This run uses the ASAP7 PDK with modified .lib files. The gates' delay, capacitance and power values were changed, so the results differ from those of the original ASAP7. The other PDK files (.lef, .gds, wire RC) are unchanged.

[config.mk]
export PLATFORM = asap7
export DESIGN_NAME = rs232_tx_scheduler
export DESIGN_NICKNAME = d
export VERILOG_FILES = /design/src/rtl/rs232_tx_scheduler.sv
export SDC_FILE = /design/constraint.sdc
export NUM_CORES = 1
export LEC_CHECK = 0
export BC_NLDM_LIB_FILES = /design/modified/asap7sc7p5t_AO_RVT_FF_nldm_211120.lib /design/modified/asap7sc7p5t_INVBUF_RVT_FF_nldm_220122.lib /design/modified/asap7sc7p5t_OA_RVT_FF_nldm_211120.lib /design/modified/asap7sc7p5t_SIMPLE_RVT_FF_nldm_211120.lib /design/modified/asap7sc7p5t_SEQ_RVT_FF_nldm_220123.lib
export BUFFER_PORTS_ARGS = -buffer_cell BUFx2_ASAP7_75t_R
export CAP_MARGIN = 20
export CORE_MARGIN = 3
export CORE_UTILIZATION = 50
export CORNER = BC
export CTS_CLUSTER_DIAMETER = 5
export DETAILED_ROUTE_END_ITERATION = 16
export PLACE_DENSITY = 0.75
export RECOVER_POWER = 25
export SLEW_MARGIN = 10
export SYNTH_ARGS = -nofsm -noshare
export SYNTH_HDL_FRONTEND = slang
export SYNTH_SLANG_ARGS = --single-unit
[constraint.sdc]
# times in ps, capacitances in fF
create_clock -name clk -period 210 [get_ports clk]
set_clock_uncertainty 20 [all_clocks]
set_input_delay 10.5 -clock clk [delete_from_list [all_inputs] [get_ports clk]]
set_output_delay 10.5 -clock clk [all_outputs]
set_load 1 [all_outputs]
[src/rtl/rs232_tx_scheduler.sv]
// rs232_tx_scheduler: round-robin arbiter for four byte requesters feeding one 8N1 serial transmitter
// with a per-frame baud divisor chosen from four parameters.
module rs232_tx_scheduler #(
   parameter int DIV0 = 5208,
   parameter int DIV1 = 2604,
   parameter int DIV2 = 1302,
   parameter int DIV3 = 434
) (
   input  logic        clk,
   input  logic        rst,
   input  logic [1:0]  buad_setting,
   input  logic [3:0]  req,
   input  logic [31:0] req_data,
   output logic [3:0]  grant,
   output logic        busy,
   output logic        tx
);
   typedef enum logic [1:0] {IDLE, START_BIT, DATA, STOP} state_t;
   state_t      state, state_n;
   logic [12:0] tmr, tmr_n, div_q, div_n, div_sel;
   logic [2:0]  idx, idx_n;
   logic [1:0]  last_winner, lw_n, winner;
   logic [7:0]  data_q, data_n;
   logic [3:0]  grant_n;
   logic        tx_n, bit_end;
   assign busy    = state != IDLE;
   assign bit_end = tmr == div_q - 13'd1;
   assign div_sel = buad_setting == 2'd0 ? 13'(DIV0) :
                    buad_setting == 2'd1 ? 13'(DIV1) :
                    buad_setting == 2'd2 ? 13'(DIV2) : 13'(DIV3);
   // Scan from farthest to nearest so the requester right after last_winner wins.
   always_comb begin
      winner = last_winner;
      for (int i = 4; i >= 1; i--)
         if (req[last_winner + 2'(i)]) winner = last_winner + 2'(i);
   end
   always_comb begin
      state_n = state;
      tmr_n   = tmr + 13'd1;
      idx_n   = idx;
      lw_n    = last_winner;
      data_n  = data_q;
      div_n   = div_q;
      grant_n = 4'b0000;
      tx_n    = tx;
      case (state)
         IDLE: begin
            tmr_n = '0;
            tx_n  = 1'b1;
            if (|req) begin
               state_n = START_BIT;
               lw_n    = winner;
               data_n  = req_data[{winner, 3'b000} +: 8];
               div_n   = div_sel;
               grant_n = 4'b0001 << winner;
               tx_n    = 1'b0;
            end
         end
         START_BIT: if (bit_end) begin
            state_n = DATA;
            tmr_n   = '0;
            idx_n   = '0;
            tx_n    = data_q[0];
         end
         DATA: if (bit_end) begin
            tmr_n = '0;
            if (idx == 3'd7) begin
               state_n = STOP;
               tx_n    = 1'b1;
            end else begin
               idx_n = idx + 3'd1;
               tx_n  = data_q[idx + 3'd1];
            end
         end
         STOP: if (bit_end) begin
            state_n = IDLE;
            tmr_n   = '0;
            idx_n   = '0;
         end
         default: state_n = IDLE;
      endcase
   end
   always_ff @(posedge clk or negedge rst) begin
      if (!rst) begin
         state       <= IDLE;
         tmr         <= '0;
         idx         <= '0;
         last_winner <= 2'd3;
         data_q      <= 8'h00;
         div_q       <= 13'(DIV0);
         grant       <= 4'b0000;
         tx          <= 1'b1;
      end else begin
         state       <= state_n;
         tmr         <= tmr_n;
         idx         <= idx_n;
         last_winner <= lw_n;
         data_q      <= data_n;
         div_q       <= div_n;
         grant       <= grant_n;
         tx          <= tx_n;
      end
   end
endmodule

[asap7_excerpts/config.mk]
# From asap7/config.mk (excerpt)
# A value set with ?= is a default, which the design's own settings replace.
export DONT_USE_CELLS          = *x1p*_ASAP7* *xp*_ASAP7*
export DONT_USE_CELLS          += SDF* ICG*
export IO_PLACER_H             ?= M4
export IO_PLACER_V             ?= M5
export PLACE_DENSITY ?= 0.60
export MIN_ROUTING_LAYER       ?= M2
export MIN_CLK_ROUTING_LAYER   ?= M4
export MAX_ROUTING_LAYER       ?= M7
[asap7_excerpts/tech.lef]
# From asap7/lef/asap7_tech_1x_201209.lef (excerpt)
LAYER M1
  TYPE ROUTING ;
  DIRECTION VERTICAL ;
  PITCH 0.036 ;
  WIDTH 0.018 ;
END M1
LAYER M2
  TYPE ROUTING ;
  DIRECTION HORIZONTAL ;
  WIDTH 0.018 ;
  PITCH 0.045 0.036 ;
END M2
LAYER M3
  TYPE ROUTING ;
  DIRECTION VERTICAL ;
  PITCH 0.036 ;
  WIDTH 0.018 ;
END M3
LAYER M4
  TYPE ROUTING ;
  DIRECTION HORIZONTAL ;
  PITCH 0.048 ;
  WIDTH 0.024 ;
END M4
LAYER M5
  TYPE ROUTING ;
  DIRECTION VERTICAL ;
  PITCH 0.048 ;
  WIDTH 0.024 ;
END M5
LAYER M6
  TYPE ROUTING ;
  DIRECTION HORIZONTAL ;
  PITCH 0.064 ;
  WIDTH 0.032 ;
END M6
LAYER M7
  TYPE ROUTING ;
  DIRECTION VERTICAL ;
  PITCH 0.064 ;
  WIDTH 0.032 ;
  TYPE ROUTING ;
  DIRECTION VERTICAL ;
END M7
# From asap7/lef/asap7sc7p5t_28_R_1x_220121a.lef (excerpt)
SITE asap7sc7p5t
  CLASS CORE ;
  SIZE 0.054 BY 0.270 ;
END asap7sc7p5t
[asap7_excerpts/setRC.tcl]
# From asap7/setRC.tcl (excerpt)
# Resistance in kohm and capacitance in fF, per um of wire. Final timing uses extracted values instead.
set_layer_rc -layer M2 -resistance 4.62311E-02 -capacitance 1.84542E-01
set_layer_rc -layer M3 -resistance 3.63251E-02 -capacitance 1.53955E-01
set_layer_rc -layer M4 -resistance 2.03083E-02 -capacitance 1.89434E-01
set_layer_rc -layer M5 -resistance 1.93005E-02 -capacitance 1.71593E-01
set_layer_rc -layer M6 -resistance 1.18619E-02 -capacitance 1.76146E-01
set_layer_rc -layer M7 -resistance 1.25311E-02 -capacitance 1.47030E-01
set_wire_rc -signal -resistance 3.23151E-02 -capacitance 1.73323E-01
set_wire_rc -clock -resistance 5.13971E-02 -capacitance 1.44549E-01
[asap7_excerpts/modified/cells.lib]
/* Modified .lib (not the original ASAP7 values) */
/* An excerpt, not the whole library; the values are the modified ones that the flow read. Cells:
   for some kinds of gate, the type with the most instances after synthesis of the first run. It
   also covers part of the worst setup path after synthesis of the first run. Some of that path's
   arcs have their delay table, with only the index points near the path's slews and loads. The
   other tables are samples, cut to their first index points. Units and nominal conditions, the same
   in each file, are given once. Other cells, attributes and tables are omitted. */
/* /design/modified/asap7sc7p5t_AO_RVT_FF_nldm_211120.lib (modified) */
library (asap7sc7p5t_AO_RVT_FF_nldm_211120) {
  delay_model : table_lookup;
  capacitive_load_unit (1,ff);
  leakage_power_unit : "1pW";
  time_unit : "1ps";
  voltage_unit : "1V";
  nom_voltage : 0.77;
  lu_table_template (delay_template_7x7_x1) {
    variable_1 : input_net_transition;
    variable_2 : total_output_net_capacitance;
  }
  cell (AO21x1_ASAP7_75t_R) {
    area : 0.08748;
    leakage_power () {
      value : 41.8277;
    }
    pin (Y) {
      direction : output;
      function : "(A1 * A2) + (B)";
      max_capacitance : 46.08;
      timing () {
        related_pin : "A1";
        timing_sense : positive_unate;
        timing_type : combinational;
        cell_rise (delay_template_7x7_x1) {
          index_1 ("5, 10, 20");
          index_2 ("0.72, 1.44, 2.88");
          values ( \
            "13.413, 15.8874, 20.3195", \
            "14.3681, 16.8465, 21.2727", \
            "15.9493, 18.4731, 22.9464" \
          );
        }
      }
    }
    pin (A1) {
      direction : input;
      capacitance : 0.694409;
    }
    pin (A2) {
      direction : input;
      capacitance : 0.710274;
    }
    pin (B) {
      direction : input;
      capacitance : 0.710599;
    }
  }
}
/* /design/modified/asap7sc7p5t_INVBUF_RVT_FF_nldm_220122.lib (modified) */
library (asap7sc7p5t_INVBUF_RVT_FF_nldm_211120) {
  lu_table_template (delay_template_7x7_x1) {
    variable_1 : input_net_transition;
    variable_2 : total_output_net_capacitance;
  }
  cell (BUFx2_ASAP7_75t_R) {
    area : 0.0729;
    leakage_power () {
      value : 49.5778;
    }
    pin (Y) {
      direction : output;
      function : "A";
      max_capacitance : 92.16;
      timing () {
        related_pin : "A";
        timing_sense : positive_unate;
        timing_type : combinational;
        cell_rise (delay_template_7x7_x1) {
          index_1 ("5, 10, 20");
          index_2 ("1.44, 2.88, 5.76");
          values ( \
            "9.75308, 11.5108, 14.6276", \
            "10.925, 12.6782, 15.797", \
            "13.0019, 14.7442, 17.855" \
          );
        }
      }
    }
    pin (A) {
      direction : input;
      capacitance : 0.507797;
    }
  }
  cell (INVx1_ASAP7_75t_R) {
    area : 0.04374;
    leakage_power () {
      value : 14.025;
    }
    pin (Y) {
      direction : output;
      function : "!A";
      max_capacitance : 46.08;
      timing () {
        related_pin : "A";
        timing_sense : negative_unate;
        timing_type : combinational;
        cell_rise (delay_template_7x7_x1) {
          index_1 ("5, 10");
          index_2 ("0.72, 1.44");
          values ( \
            "5.3025, 7.31871", \
            "6.81146, 9.03558" \
          );
        }
      }
    }
    pin (A) {
      direction : input;
      capacitance : 0.656367;
    }
  }
}
/* /design/modified/asap7sc7p5t_OA_RVT_FF_nldm_211120.lib (modified) */
library (asap7sc7p5t_OA_RVT_FF_nldm_211120) {
  lu_table_template (delay_template_7x7_x1) {
    variable_1 : input_net_transition;
    variable_2 : total_output_net_capacitance;
  }
  cell (OA21x2_ASAP7_75t_R) {
    area : 0.10206;
    leakage_power () {
      value : 62.7483;
    }
    pin (Y) {
      direction : output;
      function : "(A1 * B) + (A2 * B)";
      max_capacitance : 92.16;
      timing () {
        related_pin : "A1";
        timing_sense : positive_unate;
        timing_type : combinational;
        cell_rise (delay_template_7x7_x1) {
          index_1 ("5, 10");
          index_2 ("1.44, 2.88");
          values ( \
            "14.0443, 16.3166", \
            "15.3566, 17.6295" \
          );
        }
      }
    }
    pin (A1) {
      direction : input;
      capacitance : 0.704927;
    }
    pin (A2) {
      direction : input;
      capacitance : 0.739279;
    }
    pin (B) {
      direction : input;
      capacitance : 0.725406;
    }
  }
}
/* /design/modified/asap7sc7p5t_SIMPLE_RVT_FF_nldm_211120.lib (modified) */
library (asap7sc7p5t_SIMPLE_RVT_FF_nldm_250407) {
  lu_table_template (delay_template_7x7) {
    variable_1 : input_net_transition;
    variable_2 : total_output_net_capacitance;
  }
  power_lut_template (power_template_7x7) {
    variable_1 : input_transition_time;
    variable_2 : total_output_net_capacitance;
  }
  cell (AND2x4_ASAP7_75t_R) {
    area : 0.1458;
    pin (Y) {
      direction : output;
      function : "(A * B)";
      max_capacitance : 184.32;
      timing () {
        related_pin : "B";
        timing_sense : positive_unate;
        timing_type : combinational;
        cell_rise (delay_template_7x7) {
          index_1 ("5, 10");
          index_2 ("2.88, 5.76");
          values ( \
            "10.6774, 12.5744", \
            "11.7848, 13.6788" \
          );
        }
      }
    }
    pin (A) {
      direction : input;
      capacitance : 1.00418;
    }
    pin (B) {
      direction : input;
      capacitance : 0.967697;
    }
  }
  cell (AND3x1_ASAP7_75t_R) {
    area : 0.08748;
    cell_leakage_power : 49.0065;
    leakage_power () {
      value : 49.0065;
    }
    pin (Y) {
      direction : output;
      function : "(A * B * C)";
      max_capacitance : 46.08;
      internal_power () {
        related_pin : "C";
        rise_power (power_template_7x7) {
          index_1 ("5, 10, 20");
          index_2 ("0.72, 1.44, 2.88");
          values ( \
            "0.23176, 0.238054, 0.245649", \
            "0.224926, 0.231152, 0.238771", \
            "0.218586, 0.222659, 0.229445" \
          );
        }
      }
    }
    pin (A) {
      direction : input;
      capacitance : 0.581457;
    }
    pin (B) {
      direction : input;
      capacitance : 0.545078;
    }
    pin (C) {
      direction : input;
      capacitance : 0.574421;
    }
  }
  cell (NAND2x1_ASAP7_75t_R) {
    area : 0.08748;
    cell_leakage_power : 32.8603;
    leakage_power () {
      value : 32.8603;
    }
    pin (Y) {
      direction : output;
      function : "(!A) + (!B)";
      max_capacitance : 46.08;
      timing () {
        related_pin : "A";
        timing_sense : negative_unate;
        timing_type : combinational;
        cell_rise (delay_template_7x7) {
          index_1 ("5, 10, 20");
          index_2 ("0.72, 1.44, 2.88");
          values ( \
            "6.20395, 7.80576, 10.9194", \
            "7.51518, 9.12656, 12.2614", \
            "9.83544, 11.7527, 15.0112" \
          );
        }
      }
      internal_power () {
        related_pin : "B";
        rise_power (power_template_7x7) {
          index_1 ("5, 10");
          index_2 ("0.72, 1.44");
          values ( \
            "0.204604, 0.223698", \
            "0.186611, 0.203177" \
          );
        }
      }
    }
    pin (A) {
      direction : input;
      capacitance : 0.830815;
    }
    pin (B) {
      direction : input;
      capacitance : 0.832023;
    }
  }
  cell (NOR2x1_ASAP7_75t_R) {
    area : 0.08748;
    cell_leakage_power : 31.6523;
    leakage_power () {
      value : 31.6523;
    }
    pin (Y) {
      direction : output;
      function : "(!A * !B)";
      max_capacitance : 46.08;
      timing () {
        related_pin : "A";
        timing_sense : negative_unate;
        timing_type : combinational;
        cell_rise (delay_template_7x7) {
          index_1 ("5, 10, 20");
          index_2 ("0.72, 1.44");
          values ( \
            "6.24663, 7.9858", \
            "7.36866, 9.16334", \
            "8.8142, 10.9539" \
          );
        }
      }
    }
    pin (A) {
      direction : input;
      capacitance : 1.00228;
    }
    pin (B) {
      direction : input;
      capacitance : 1.01585;
    }
  }
  cell (OR3x1_ASAP7_75t_R) {
    area : 0.08748;
    cell_leakage_power : 54.605;
    leakage_power () {
      value : 54.605;
    }
    pin (Y) {
      direction : output;
      function : "(A) + (B) + (C)";
      max_capacitance : 46.08;
      timing () {
        related_pin : "C";
        timing_sense : positive_unate;
        timing_type : combinational;
        cell_fall (delay_template_7x7) {
          index_1 ("10, 20, 40, 80");
          index_2 ("1.44, 2.88, 5.76");
          values ( \
            "21.1107, 24.9857, 31.7074", \
            "22.6494, 26.5262, 33.2538", \
            "25.0477, 29.0364, 35.859", \
            "28.7699, 32.8761, 39.8462" \
          );
        }
      }
    }
    pin (A) {
      direction : input;
      capacitance : 0.758286;
    }
    pin (B) {
      direction : input;
      capacitance : 0.711297;
    }
    pin (C) {
      direction : input;
      capacitance : 0.749671;
    }
  }
  cell (TIEHIx1_ASAP7_75t_R) {
    area : 0.04374;
    cell_leakage_power : 0.380532;
    leakage_power () {
      value : 0.380532;
    }
    pin (H) {
      direction : output;
      function : "1";
    }
  }
  cell (XNOR2x2_ASAP7_75t_R) {
    area : 0.16038;
    cell_leakage_power : 121.948;
    leakage_power () {
      value : 121.948;
    }
    pin (Y) {
      direction : output;
      function : "(A * B) + (!A * !B)";
      max_capacitance : 92.16;
    }
    pin (A) {
      direction : input;
      capacitance : 1.12553;
    }
    pin (B) {
      direction : input;
      capacitance : 1.05491;
    }
  }
  cell (XOR2x2_ASAP7_75t_R) {
    area : 0.16038;
    pin (Y) {
      direction : output;
      function : "(A * !B) + (!A * B)";
      max_capacitance : 92.16;
      timing () {
        related_pin : "B";
        timing_sense : non_unate;
        timing_type : combinational;
        cell_rise (delay_template_7x7) {
          index_1 ("5, 10, 20");
          index_2 ("1.44, 2.88, 5.76");
          values ( \
            "14.2538, 15.8247, 18.5129", \
            "15.2353, 16.8107, 19.4921", \
            "17.0114, 18.5854, 21.2683" \
          );
        }
      }
    }
    pin (A) {
      direction : input;
      capacitance : 1.03566;
    }
    pin (B) {
      direction : input;
      capacitance : 1.12501;
    }
  }
}
/* /design/modified/asap7sc7p5t_SEQ_RVT_FF_nldm_220123.lib (modified) */
library (asap7sc7p5t_SEQ_RVT_FF_nldm_220123) {
  lu_table_template (delay_template_7x7) {
    variable_1 : input_net_transition;
    variable_2 : total_output_net_capacitance;
  }
  power_lut_template (passive_power_template_7x1) {
    variable_1 : input_transition_time;
  }
  cell (DFFASRHQNx1_ASAP7_75t_R) {
    area : 0.37908;
    leakage_power () {
      value : 162.07;
    }
    pin (QN) {
      direction : output;
      function : "IQN";
      max_capacitance : 46.08;
      timing () {
        related_pin : "CLK";
        timing_sense : non_unate;
        timing_type : rising_edge;
        cell_fall (delay_template_7x7) {
          index_1 ("5, 10, 20");
          index_2 ("2.88, 5.76");
          values ( \
            "29.4567, 35.5256", \
            "30.4255, 36.4927", \
            "32.1924, 38.2599" \
          );
        }
      }
    }
    pin (CLK) {
      direction : input;
      capacitance : 0.467931;
      internal_power () {
        when : "(!D * !RESETN * !SETN * !QN)";
        rise_power (passive_power_template_7x1) {
          index_1 ("5, 10, 20");
          values ( \
            "0.24753, 0.243948, 0.240479" \
          );
        }
      }
    }
    pin (D) {
      direction : input;
      capacitance : 0.579789;
    }
    pin (RESETN) {
      direction : input;
      capacitance : 0.746705;
    }
    pin (SETN) {
      direction : input;
      capacitance : 1.08295;
    }
    ff (IQN,IQNN) {
      clear : "!SETN";
      clocked_on : "CLK";
      next_state : "!D";
      preset : "!RESETN";
    }
  }
}
# results with the modified .lib
Cells and area after synthesis of the first run, for the excerpt's cell types
{"lib_cell": "DFFASRHQNx1", "n": 42, "total_area_um2": 15.921}
{"lib_cell": "AND3x1", "n": 32, "total_area_um2": 2.799}
{"lib_cell": "INVx1", "n": 30, "total_area_um2": 1.312}
{"lib_cell": "NAND2x1", "n": 22, "total_area_um2": 1.925}
{"lib_cell": "BUFx2", "n": 22, "total_area_um2": 1.604}
{"lib_cell": "AO21x1", "n": 20, "total_area_um2": 1.750}
{"lib_cell": "OR3x1", "n": 17, "total_area_um2": 1.487}
{"lib_cell": "OA21x2", "n": 14, "total_area_um2": 1.429}
{"lib_cell": "XNOR2x2", "n": 11, "total_area_um2": 1.764}
{"lib_cell": "XOR2x2", "n": 8, "total_area_um2": 1.283}
{"lib_cell": "NOR2x1", "n": 7, "total_area_um2": 0.612}
{"lib_cell": "AND2x4", "n": 1, "total_area_um2": 0.146}
{"lib_cell": "TIEHIx1", "n": 1, "total_area_um2": 0.044}
{"lib_cell": "other types (24)", "n": 85, "total_area_um2": 10.877}
{"lib_cell": "total", "n": 312, "total_area_um2": 42.953}

Cell delays on the worst setup path before layout of the first run
Ideal clock, no wire load.
{"block": "synth_path_start", "path_type": "register to register", "launch_clk_at_ps": 0.0}
{"lib_cell": "DFFASRHQNx1", "pins": "CLK -> QN", "edges": "rise -> fall", "in_slew_ps": 0.0, "load_cap_fF": 3.93, "arc_delay_ps": 30.7, "t_out_ps": 30.7}
{"lib_cell": "OR5x1", "pins": "E -> Y", "edges": "fall -> fall", "in_slew_ps": 20.0, "load_cap_fF": 2.78, "arc_delay_ps": 38.0, "t_out_ps": 68.7}
{"lib_cell": "OR3x2", "pins": "C -> Y", "edges": "fall -> fall", "in_slew_ps": 20.1, "load_cap_fF": 4.20, "arc_delay_ps": 29.2, "t_out_ps": 97.9}
{"lib_cell": "OR4x1", "pins": "D -> Y", "edges": "fall -> fall", "in_slew_ps": 15.6, "load_cap_fF": 3.63, "arc_delay_ps": 33.5, "t_out_ps": 131.4}
{"lib_cell": "OR3x1", "pins": "C -> Y", "edges": "fall -> fall", "in_slew_ps": 22.1, "load_cap_fF": 1.65, "arc_delay_ps": 23.5, "t_out_ps": 154.9}
{"lib_cell": "XOR2x2", "pins": "B -> Y", "edges": "fall -> rise", "in_slew_ps": 12.1, "load_cap_fF": 0.97, "arc_delay_ps": 15.1, "t_out_ps": 169.9}
{"lib_cell": "AND2x4", "pins": "B -> Y", "edges": "rise -> rise", "in_slew_ps": 4.6, "load_cap_fF": 0.58, "arc_delay_ps": 9.1, "t_out_ps": 179.0}
{"block": "synth_path_end", "arrival_time_ps": 179.0, "required_time_ps": 180.9, "path_slack_ps": 1.9}

# results with the modified .lib
==> reports/summary.txt, run 1 <==
outcome: finished clean
Max Slew Vio Count: 0
remaining global-route overflow: 0
commonest non-fill, non-tap cell in the layout: BUFx2
Synth area leader: DFFASRHQNx1
Antenna Cells: 0
final WL: 892 microns
Fin. Hold Viols: 0
worst setup path endpoint: tx
CTS tree: built
Tmin final: 203 ps
reg2reg end: tx
die area: 233 sq um
DR vias: 3210
post-synthesis xor/xnor area fraction: 0.0709
DRT iter0 DRCs: 101
clock latency on the worst-skew pair: 30 ps
Core ar.: 82.3 sq um
fmax: 4.94 GHz
depth of the worst register-to-register path: 5
GPL Wtd Cong: 0.577
hpwl dp: 711 microns
worst flop-to-flop path startpoint: div_q[8]
global-route wire length before repair: 1430 microns
clock slew at reported path FFs: 20 ps
Final Hold Slack: 0.943 ps
Main synth FF type: DFFASRHQNx1
Routed Antenna Nets: 0
buffer count from post-CTS setup fixing: 0
Initial Utilization: 0.522
Peak VDD IR: 0.00614 V
cts bufs inserted: 5
synthesized instance count: 312
Root Buffer: BUFx2
share of layout cells above drive strength 1: 0.376
vias per cell: 6.67
pin count of the biggest net entering global routing: 36
final setup vio count: 0
H-Tree Depth: 2
Max Cap Violations: 0
DP Cell Count: 455
sequential fraction of the synthesis area: 0.371
Sink Count: 42
post-route cell area: 51.3 sq um
post-synthesis adder-cell area fraction: 0
Max-slew headroom: 0.749
Clock Tree Buf Depth: 2
Cell Count, Final, Fillers Out: 481
# DRC: 0
CP Max Fanout: 13
ys async rst share: 1.00
row cnt: 33
Synth Warn #: 1
mapped cell area: 43.0 sq um
simple-gate share of the synthesized area: 0.250
Power Dens Cells: 29100 nW/um^2
Crit Path Class: flip-flop to flip-flop
Yosys top cell area share: 0.371
Worst Path Required: 210 ps
Die Wd: 15.3 microns
compound-cell area share of the yosys netlist: 0.228
first drt pass iteration count: 4
fin crit share: 0.965
most frequent cells in the layout: BUFx2, DFFASRHQNx1, TIEHIx1, AND3x1, INVx1
Hold Crit Class: input pin to flip-flop
placed cell areas: 49.4 sq um
reg-to-reg slack, setup: 7 ps
Setup TNS Final: 0 ps
number of port buffers: 45
Final #Nets: 455
largest family of logic cells by synthesized area: simple AND/OR/NAND/NOR gates
synthesis-stage register bit count: 42
Avg Synthesized Cell Area: 0.138 sq um
fillers: 470
Synth area leaders: DFFASRHQNx1, AND3x1, NAND2x1
synth unique cells: 37
CP Launch Point: div_q[8]
vias in the first global route: 2955
crit start category: flip-flop
total track usage: 0.0469
Wirelength per Cell: 1.85 microns
area delta synth->final: 19.4%
Die Y: 15.3 microns
overall power: 1.49 mW
Critical Path Sink Type: flip-flop
Worst EP arrival: 202 ps
Worst-Margin Slew: 80.4 ps
Top-Level Pins: 46
RSZ-0062 raised after global routing: no
Static Leak: 17.6 nW
-- routing by layer --
layer	track usage	share of wire	routed length [microns]
M4	0.0332	0.16	147
M7	0	0	0
M2	0.0996	0.36	323
M6	0	0	0
M3	0.0817	0.42	377
M5	0.0175	0.049	44
-- worst max-delay path: stages, from the launching register on --
cell and delay, ps:
DFFASRHQNx1 37, AND4x1 24, AOI211x1 21, AOI221x1 31, OA31x2 40, OA22x2 19
-- where the power goes --
part	switching (mW)	internal, mW	leakage (nW)	total [mW]
clock network	0.0908	0.0231	0.152	0.114
registers	0.115	0.316	3.98	0.431
logic	0.521	0.426	13.5	0.947
total	0.727	0.764	17.6	1.49
-- area by class of cell --
cell class | instances | area [sq um] | share of cell area
inverter | 30 | 1.31 | 0.0256
timing repair buffer | 82 | 6.24 | 0.122
clock buffer | 5 | 0.365 | 0.00711
clock inverter | 2 | 0.117 | 0.00227
sequential | 42 | 15.9 | 0.310
tap | 66 | 1.92 | 0.0375
tie | 42 | 1.84 | 0.0358
multi-input combinational | 212 | 23.6 | 0.460
-- state kept, by name, indices dropped and copies added, names as in the netlist --
register / flops
tmr: 13
div_q: 9
data_q: 8
grant: 4
idx: 3
last_winner: 2
state: 2
tx: 1
-- kinds of logic after synthesis --
kind of cell / Yosys count
other: 1
and+or+nand+nor: 114
buffers and inverters: 57
AOI/OAI and AO/OA: 79
xor gates and xnor gates: 19
DFF: 42
-- Yosys cell counts, types with 5 or more instances --
cell type	number
AND2x2	10
AND3x1	32
AND4x1	5
AO21x1	20
AO221x1	11
BUFx2	22
DFFASRHQNx1	42
INVx1	30
NAND2x1	22
NOR2x1	7
OA211x2	7
OA21x2	14
OAI21x1	6
OR2x2	6
OR3x1	17
OR4x1	5
XNOR2x2	11
XOR2x2	8
-- worst min path at each step --
stage / start / endpoint / cells after the start
global placement: buad_setting[1] / div_q[11] / 2
CTS: buad_setting[0] / div_q[5] / 5
floorplan: rst / div_q[10] / 0
detailed placement: buad_setting[1] / div_q[11] / 2
finish: buad_setting[0] / div_q[5] / 5
global route: buad_setting[0] / div_q[5] / 5
-- through the flow --
step                setup slack [ps]   util
detailed placement              10.8  0.601
CTS                             7.96  0.623
global placement                14.3  0.601
global route                   0.393  0.623
floorplan                       1.90      -
finish                          7.40  0.623
-- what timing repair did --
item	CTS	global route
endpoints found under the hold margin	54	0
gates resized for setup	0	0
hold buffers	19	0
(Power assumes the default switching activity.)
==> inputs of run 2 (changes only) <==
--- a/config.mk
+++ b/config.mk
@@ -5,15 +5,16 @@
 export SDC_FILE = /design/constraint.sdc
 export NUM_CORES = 1
 export LEC_CHECK = 0
+export ABC_AREA = 1
 export BC_NLDM_LIB_FILES = /design/modified/asap7sc7p5t_AO_RVT_FF_nldm_211120.lib /design/modified/asap7sc7p5t_INVBUF_RVT_FF_nldm_220122.lib /design/modified/asap7sc7p5t_OA_RVT_FF_nldm_211120.lib /design/modified/asap7sc7p5t_SIMPLE_RVT_FF_nldm_211120.lib /design/modified/asap7sc7p5t_SEQ_RVT_FF_nldm_220123.lib
 export BUFFER_PORTS_ARGS = -buffer_cell BUFx2_ASAP7_75t_R
 export CAP_MARGIN = 20
 export CORE_MARGIN = 3
-export CORE_UTILIZATION = 50
+export CORE_UTILIZATION = 54
 export CORNER = BC
 export CTS_CLUSTER_DIAMETER = 5
 export DETAILED_ROUTE_END_ITERATION = 16
-export PLACE_DENSITY = 0.75
+export PLACE_DENSITY = 0.79
 export RECOVER_POWER = 25
 export SLEW_MARGIN = 10
 export SYNTH_ARGS = -nofsm -noshare
# results with the modified .lib
==> run 2 against run 1 <==
  * Non-clock buffer count up 54
  * First-iteration DRC count shrank 28%
  * Sequential share of layout area fell by 6.4 points
  * Global-route usage increased by 0.53 points
  * Final area grew 26%
  * Via count up 15%
  * Total power fell by 73%
  * Critical path depth up 10
  * Worst setup slack worse by 1.9 ps
  * Cell count grew 31%
  * Sequential cell count unchanged
  * Utilization up 8.5 points
  * Critical endpoint is now data_q[1]
  * Highest routed layer unchanged
==> reports/summary.txt, run 2 <==
Clock Tree Buf Depth: 2 (unchanged)
Final Hold Slack: 1.70 ps (+0.759 ps)
Yosys top cell area share: 0.313 (-0.0581)
Peak VDD IR: 0.00463 V (-25%)
Main synth FF type: DFFASRHQNx1
outcome: finished clean
Avg Synthesized Cell Area: 0.132 sq um (-4.1%)
GPL Wtd Cong: 0.546 (-5.5%)
Core ar.: 91.3 sq um (+11%)
Top delay family on crit path: simple AND/OR/NAND/NOR gates
most frequent cell after synthesis: NAND2x1
H-Tree Depth: 2 (unchanged)
post-route cell area: 64.7 sq um (+26%)
mapped cell area: 50.9 sq um (+19%)
CP Max Fanout: 10 (-3)
Static Leak: 24.5 nW (+39%)
fin crit share: 0.974 (+0.00905)
# DRC: 0 (unchanged)
Reg area: 15.9 sq um (unchanged)
sequential fraction of the synthesis area: 0.313 (-0.0581)
first drt pass iteration count: 4 (unchanged)
Routed Antenna Nets: 0 (unchanged)
final WL: 1120 microns (+25%)
Max-slew headroom: 0.751 (+0.00196)
CTS tree: built
biggest regs: tmr: 13 flops, div_q: 9 flops, data_q: 8 flops
ys async rst share: 1.00 (unchanged)
row cnt: 35 (+6.1%)
final setup vio count: 0 (unchanged)
Antenna Cells: 0 (unchanged)
Top reg by flops: tmr
Worst EP arrival: 205 ps (+3 ps)
most used cell, CP: NAND2x1
Setup TNS Final: 0 ps (unchanged)
DR vias: 3677 (+15%)
cts bufs inserted: 5 (unchanged)
area delta synth->final: 27.0%
Tmin final: 205 ps (+1.90 ps)
Worst Path Required: 211 ps (about the same)
Fin. Hold Viols: 0 (unchanged)
Util after Layout: 0.708 (+0.0850)
Die Y: 15.7 microns (+2.9%)
Initial Utilization: 0.558 (+0.0356)
share of layout cells above drive strength 1: 0.420 (+0.0437)
Max Slew Vio Count: 0 (unchanged)
Critical Path Sink Type: flip-flop
remaining global-route overflow: 0 (unchanged)
global-route wire length before repair: 1680 microns (+17%)
Multi-input gate area: 30.7 sq um (+30%)
Hold Crit Class: input pin to flip-flop
vias in the first global route: 3559 (+20%)
Max Cap Violations: 0 (unchanged)
commonest non-fill, non-tap cell in the layout: BUFx2
die area: 247 sq um (+5.9%)
hpwl dp: 754 microns (+6.0%)
slowest CP cell: DFFASRHQNx1
fmax: 4.89 GHz (-0.93%)
synth unique cells: 32 (-14%)
crit start category: flip-flop
Sink Count: 42 (unchanged)
Power Dens Cells: 6230 nW/um^2 (-79%)
Synth top cells by count: NAND2x1, INVx1, DFFASRHQNx1, NOR2x1, NAND3x1
Synth area leaders: DFFASRHQNx1, NAND2x1, NAND3x1
clock slew at reported path FFs: 20 ps (about the same)
vias per cell: 5.84 (-13%)
number of port buffers: 45 (unchanged)
depth of the worst register-to-register path: 15 (+10)
Worst path max stage delay: 28 ps (-12 ps)
Final #Nets: 599 (+32%)
Root Buffer: BUFx2
total track usage: 0.0522 (+0.00526)
synthesized instance count: 386 (+24%)
most frequent cells in the layout: BUFx2, NAND2x1, INVx1, DFFASRHQNx1, TIEHIx1
synthesis-stage register bit count: 42 (unchanged)
fillers: 388 (-17%)
Synth Warn #: 1 (unchanged)
worst path bufs/invs: 4 (+4)
pin count of the biggest net entering global routing: 29 (-19%)
CP cell instances: BUFx6f, INVx4, NAND2x1, AND3x1, NOR2x1, NAND2x2, NAND2x2, XOR2x2, BUFx6f, NAND2x1, NAND3x1, NAND2x1, BUFx2, NAND2x1, NAND2x2
Synth area leader: DFFASRHQNx1
CP Depth: 15 (+10)
Crit Path Class: flip-flop to flip-flop
setup slack after layout: 5.49 ps (-1.90 ps)
number of flip-flops under the largest register name: 13 (unchanged)
clock latency on the worst-skew pair: 30 ps (about the same)
Top-Level Pins: 46 (unchanged)
Wirelength per Cell: 1.77 microns (-4.3%)
Die Wd: 15.7 microns (+2.9%)
placed cell areas: 57.2 sq um (+16%)
DRT iter0 DRCs: 73 (-28%)
Worst-Margin Slew: 79.8 ps (-0.628 ps)
post-place setup slack: 15.3 ps (+4.50 ps)
hold path depth: 8 (+3)
-- run 2: worst paths after layout --
kind | from | slack, ps | to
setup reg to reg | last_winner[0] | 5 | data_q[1]
setup / recovery | last_winner[0] | 5 | data_q[1]
hold / removal | req_data[26] | 2 | data_q[2]
max in group asynchronous | rst | 130 | div_q[10]
hold reg to reg | div_q[5] | 14 | div_q[5]
min in group asynchronous | rst | 5 | tmr[10]
-- run 2: final cells by class --
cell class	count	share of cell area
Clock buffer	7	0.0142
Clock inverter	1	0.000901
Inverter	64	0.0460
Multi-Input combinational cell	268	0.475
Sequential cell	42	0.246
Tap cell	70	0.0315
Tie cell	42	0.0284
Timing Repair Buffer	136	0.158
-- run 2: kinds of logic after synthesis --
logic type | Yosys count | share of synthesized area
AND/OR/NAND/NOR | 205 | 0.438
buffers and inverters | 77 | 0.0902
flip-flops | 42 | 0.313
AO/OA/AOI/OAI | 32 | 0.0655
XOR/XNOR | 29 | 0.0924
other | 1 | 0.000859
-- run 2: power by group --
group          total (mW)  switching [mW]  internal [mW]
clock               0.165          0.0953         0.0695
combinational      0.0935          0.0548         0.0387
sequential          0.145               0          0.145
total               0.403           0.150          0.253
-- run 2: what timing repair did --
item	4_1_cts	5_1_grt
gates resized for setup	0	3
setup buffers	0	5
hold buffers	77	0
setup endpoints to repair	0	7
endpoints found under the hold margin	44	0
-- run 2: stage by stage --
step,cells,power (mW)
floorplan,427,0.192
global placement,538,0.212
detailed placement,538,0.213
CTS,623,0.396
global route,630,0.416
finish,630,0.403
-- run 2: tightest hold or removal path: stages --
cell     delay, ps
BUFx2            8
INVx1            5
NAND2x1          5
NAND3x1          8
NAND2x1          4
BUFx2            9
NAND2x1          6
NAND2x2          4
-- run 2: layer usage --
metal,part of all wire,vias to the layer above,GRT usage,routed length [microns]
M1,-,1468,-,-
M2,0.33,1992,0.0966,370
M3,0.51,193,0.109,565
M4,0.13,24,0.0350,150
M5,0.028,0,0.0137,31
M6,0,0,0,0
M7,0,-,0,0
==> inputs of run 3 (changes only) <==
--- a/config.mk
+++ b/config.mk
@@ -10,11 +10,12 @@
 export BUFFER_PORTS_ARGS = -buffer_cell BUFx2_ASAP7_75t_R
 export CAP_MARGIN = 20
 export CORE_MARGIN = 3
-export CORE_UTILIZATION = 54
+export CORE_UTILIZATION = 55
 export CORNER = BC
+export CTS_BUF_LIST = BUFx4_ASAP7_75t_R
 export CTS_CLUSTER_DIAMETER = 5
 export DETAILED_ROUTE_END_ITERATION = 16
-export PLACE_DENSITY = 0.79
+export PLACE_DENSITY = 0.8
 export RECOVER_POWER = 25
 export SLEW_MARGIN = 10
 export SYNTH_ARGS = -nofsm -noshare
# results with the modified .lib
==> run 3 against run 2 <==
  * Via count up 1.4%
  * Sequential share of layout area increased by 0.25 points
  * Die area fell by 1.1%
  * Critical path type unchanged
  * Largest power group is now registers
==> reports/summary.txt, run 3 (synthesis results as in run 2) <==
Root Buffer: BUFx4
hpwl dp: 765 microns (+1.4%)
Clock Tree Buf Depth: 2 (unchanged)
worst setup path endpoint: data_q[6]
Critical Path Sink Type: flip-flop
depth of the worst register-to-register path: 15 (unchanged)
# DRC: 0 (unchanged)
biggest regs: tmr: 13 flops, div_q: 9 flops, data_q: 8 flops
Die Wd: 15.6 microns (-0.56%)
worst flop-to-flop path startpoint: last_winner[0]
CP Launch Point: last_winner[0]
Initial Utilization: 0.581 (+0.0229)
vias in the first global route: 3481 (-2.2%)
reg2reg end: data_q[6]
Multi-input gate area: 31.0 sq um (+0.95%)
clock latency on the worst-skew pair: 31 ps (about the same)
DRT iter0 DRCs: 49 (-33%)
GPL Wtd Cong: 0.555 (+1.7%)
pin count of the biggest net entering global routing: 36 (+24%)
Antenna Cells: 0 (unchanged)
H-Tree Depth: 2 (unchanged)
Tmin final: 206 ps (+1.21 ps)
Static Leak: 24.6 nW (+0.53%)
Worst EP arrival: 208 ps (+3 ps)
Power Dens Cells: 5700 nW/um^2 (-8.4%)
Worst-Margin Slew: 93.0 ps (+13.3 ps)
Setup TNS Final: 0 ps (unchanged)
Max Cap Violations: 0 (unchanged)
Max Slew Vio Count: 0 (unchanged)
Core ar.: 87.7 sq um (-3.9%)
Final #Nets: 592 (-1.2%)
Reg area: 15.9 sq um (unchanged)
CP Max Fanout: 8 (-2)
crit start category: flip-flop
reg-to-reg slack, setup: 4 ps (about the same)
Top-Level Pins: 46 (unchanged)
Util after Layout: 0.730 (+0.0216)
commonest non-fill, non-tap cell in the layout: BUFx2
share of layout cells above drive strength 1: 0.411 (-0.00841)
Fin. Hold Viols: 0 (unchanged)
Max-slew headroom: 0.709 (-0.0415)
CTS tree: built
Cell Count, Final, Fillers Out: 620 (-1.6%)
first drt pass iteration count: 2 (-2)
remaining global-route overflow: 0 (unchanged)
cts bufs inserted: 5 (unchanged)
number of flip-flops under the largest register name: 13 (unchanged)
final setup vio count: 0 (unchanged)
area delta synth->final: 25.7%
die area: 244 sq um (-1.1%)
Die Y: 15.6 microns (-0.56%)
Crit Path Class: flip-flop to flip-flop
Top reg by flops: tmr
global-route wire length before repair: 1730 microns (+2.9%)
most frequent cells in the layout: BUFx2, NAND2x1, INVx1, DFFASRHQNx1, TIEHIx1
number of port buffers: 45 (unchanged)
final WL: 1130 microns (+1.4%)
vias per cell: 6.01 (+3.0%)
clock slew at reported path FFs: 13 ps (-8 ps)
outcome: finished clean
Peak VDD IR: 0.00223 V (-52%)
Routed Antenna Nets: 0 (unchanged)
fmax: 4.86 GHz (-0.59%)
DP Cell Count: 535 (-0.56%)
DR vias: 3729 (+1.4%)
fin crit share: 0.980 (+0.00576)
Worst Path Required: 212 ps (+2 ps)
Sink Count: 42 (unchanged)
Wirelength per Cell: 1.83 microns (+3.1%)
Hold Crit Class: input pin to flip-flop
total track usage: 0.0534 (+0.00115)
fillers: 366 (-5.7%)
row cnt: 34 (-2.9%)
==> run 3: changes by cell type in the layout (fill, tap and decap cells not counted), sizes merged <==
cell	delta
INV	+1
BUF	-10
XOR2	+1
==> run 3: repair_timing <==
action	4_1_cts	5_1_grt
setup buffers	0	4
hold buffers	71	0
endpoints found under the hold margin	58	0
resized for setup	0	5
setup endpoints to repair	0	8
==> run 3: how the worst min path moves through the flow <==
stage                               start  cells after the start  slack [ps]        end
after detailed placement  buad_setting[1]                      2          -1   div_q[6]
after global routing               req[2]                      6           4  data_q[5]
after floorplan                       rst                      0         -26  div_q[10]
final                              req[2]                      6           2  data_q[5]
after global placement    buad_setting[1]                      2          -2   div_q[6]
after CTS                    req_data[30]                      8           1  data_q[6]
==> run 3: where the power goes <==
| part | internal [mW] | total (mW) | switching (mW) |
|---|---|---|---|
| Combinational | 0.0362 | 0.0904 | 0.0541 |
| Sequential | 0.146 | 0.146 | 0 |
| Clock | 0.0391 | 0.129 | 0.0900 |
| Total | 0.221 | 0.365 | 0.144 |
==> run 3: worst max-delay path, stage by stage, from the launching register on <==
cell	delay [ps]
DFFASRHQNx1	26
BUFx6f	12
INVx4	8
NAND2x1	11
AND3x1	15
NOR2x1	9
NAND2x2	7
NAND2x2	11
XOR2x2	17
NAND2x1	9
NAND3x1	6
BUFx2	11
NAND2x1	6
BUFx2	10
NAND2x1	6
NAND2x2	6
==> run 3: final cells by class <==
cell class              count  area share
clock buffers               5     0.00797
clock inverters             2     0.00182
inverters                  64      0.0464
multi-input cells         269       0.484
flip-flops and latches     42       0.249
well taps                  68      0.0310
tie cells                  42      0.0287
repair buffers            128       0.151
==> run 3: routing by layer <==
metal / vias to the layer above / routed length, microns / global-route usage
M4: 19 / 165 / 0.0324
M5: 0 / 25 / 0.0118
M3: 226 / 567 / 0.107
M2: 2029 / 375 / 0.108
M6: 0 / 0 / 0
M7: - / 0 / 0
M1: 1455 / - / -
==> run 3: per-stage QoR <==
stage	cell area [sq um]	worst slack, ps	power [mW]	hold slack [ps]
4_1_cts	62.9	1.98	0.358	1.12
3_5_place_dp	57.1	15.2	0.213	-1.46
3_3_place_gp	57.1	19.3	0.212	-1.60
6_report	64.0	4.29	0.365	2.17
2_1_floorplan	52.7	26.0	0.192	-25.7
5_1_grt	64.0	-1.44	0.378	3.53
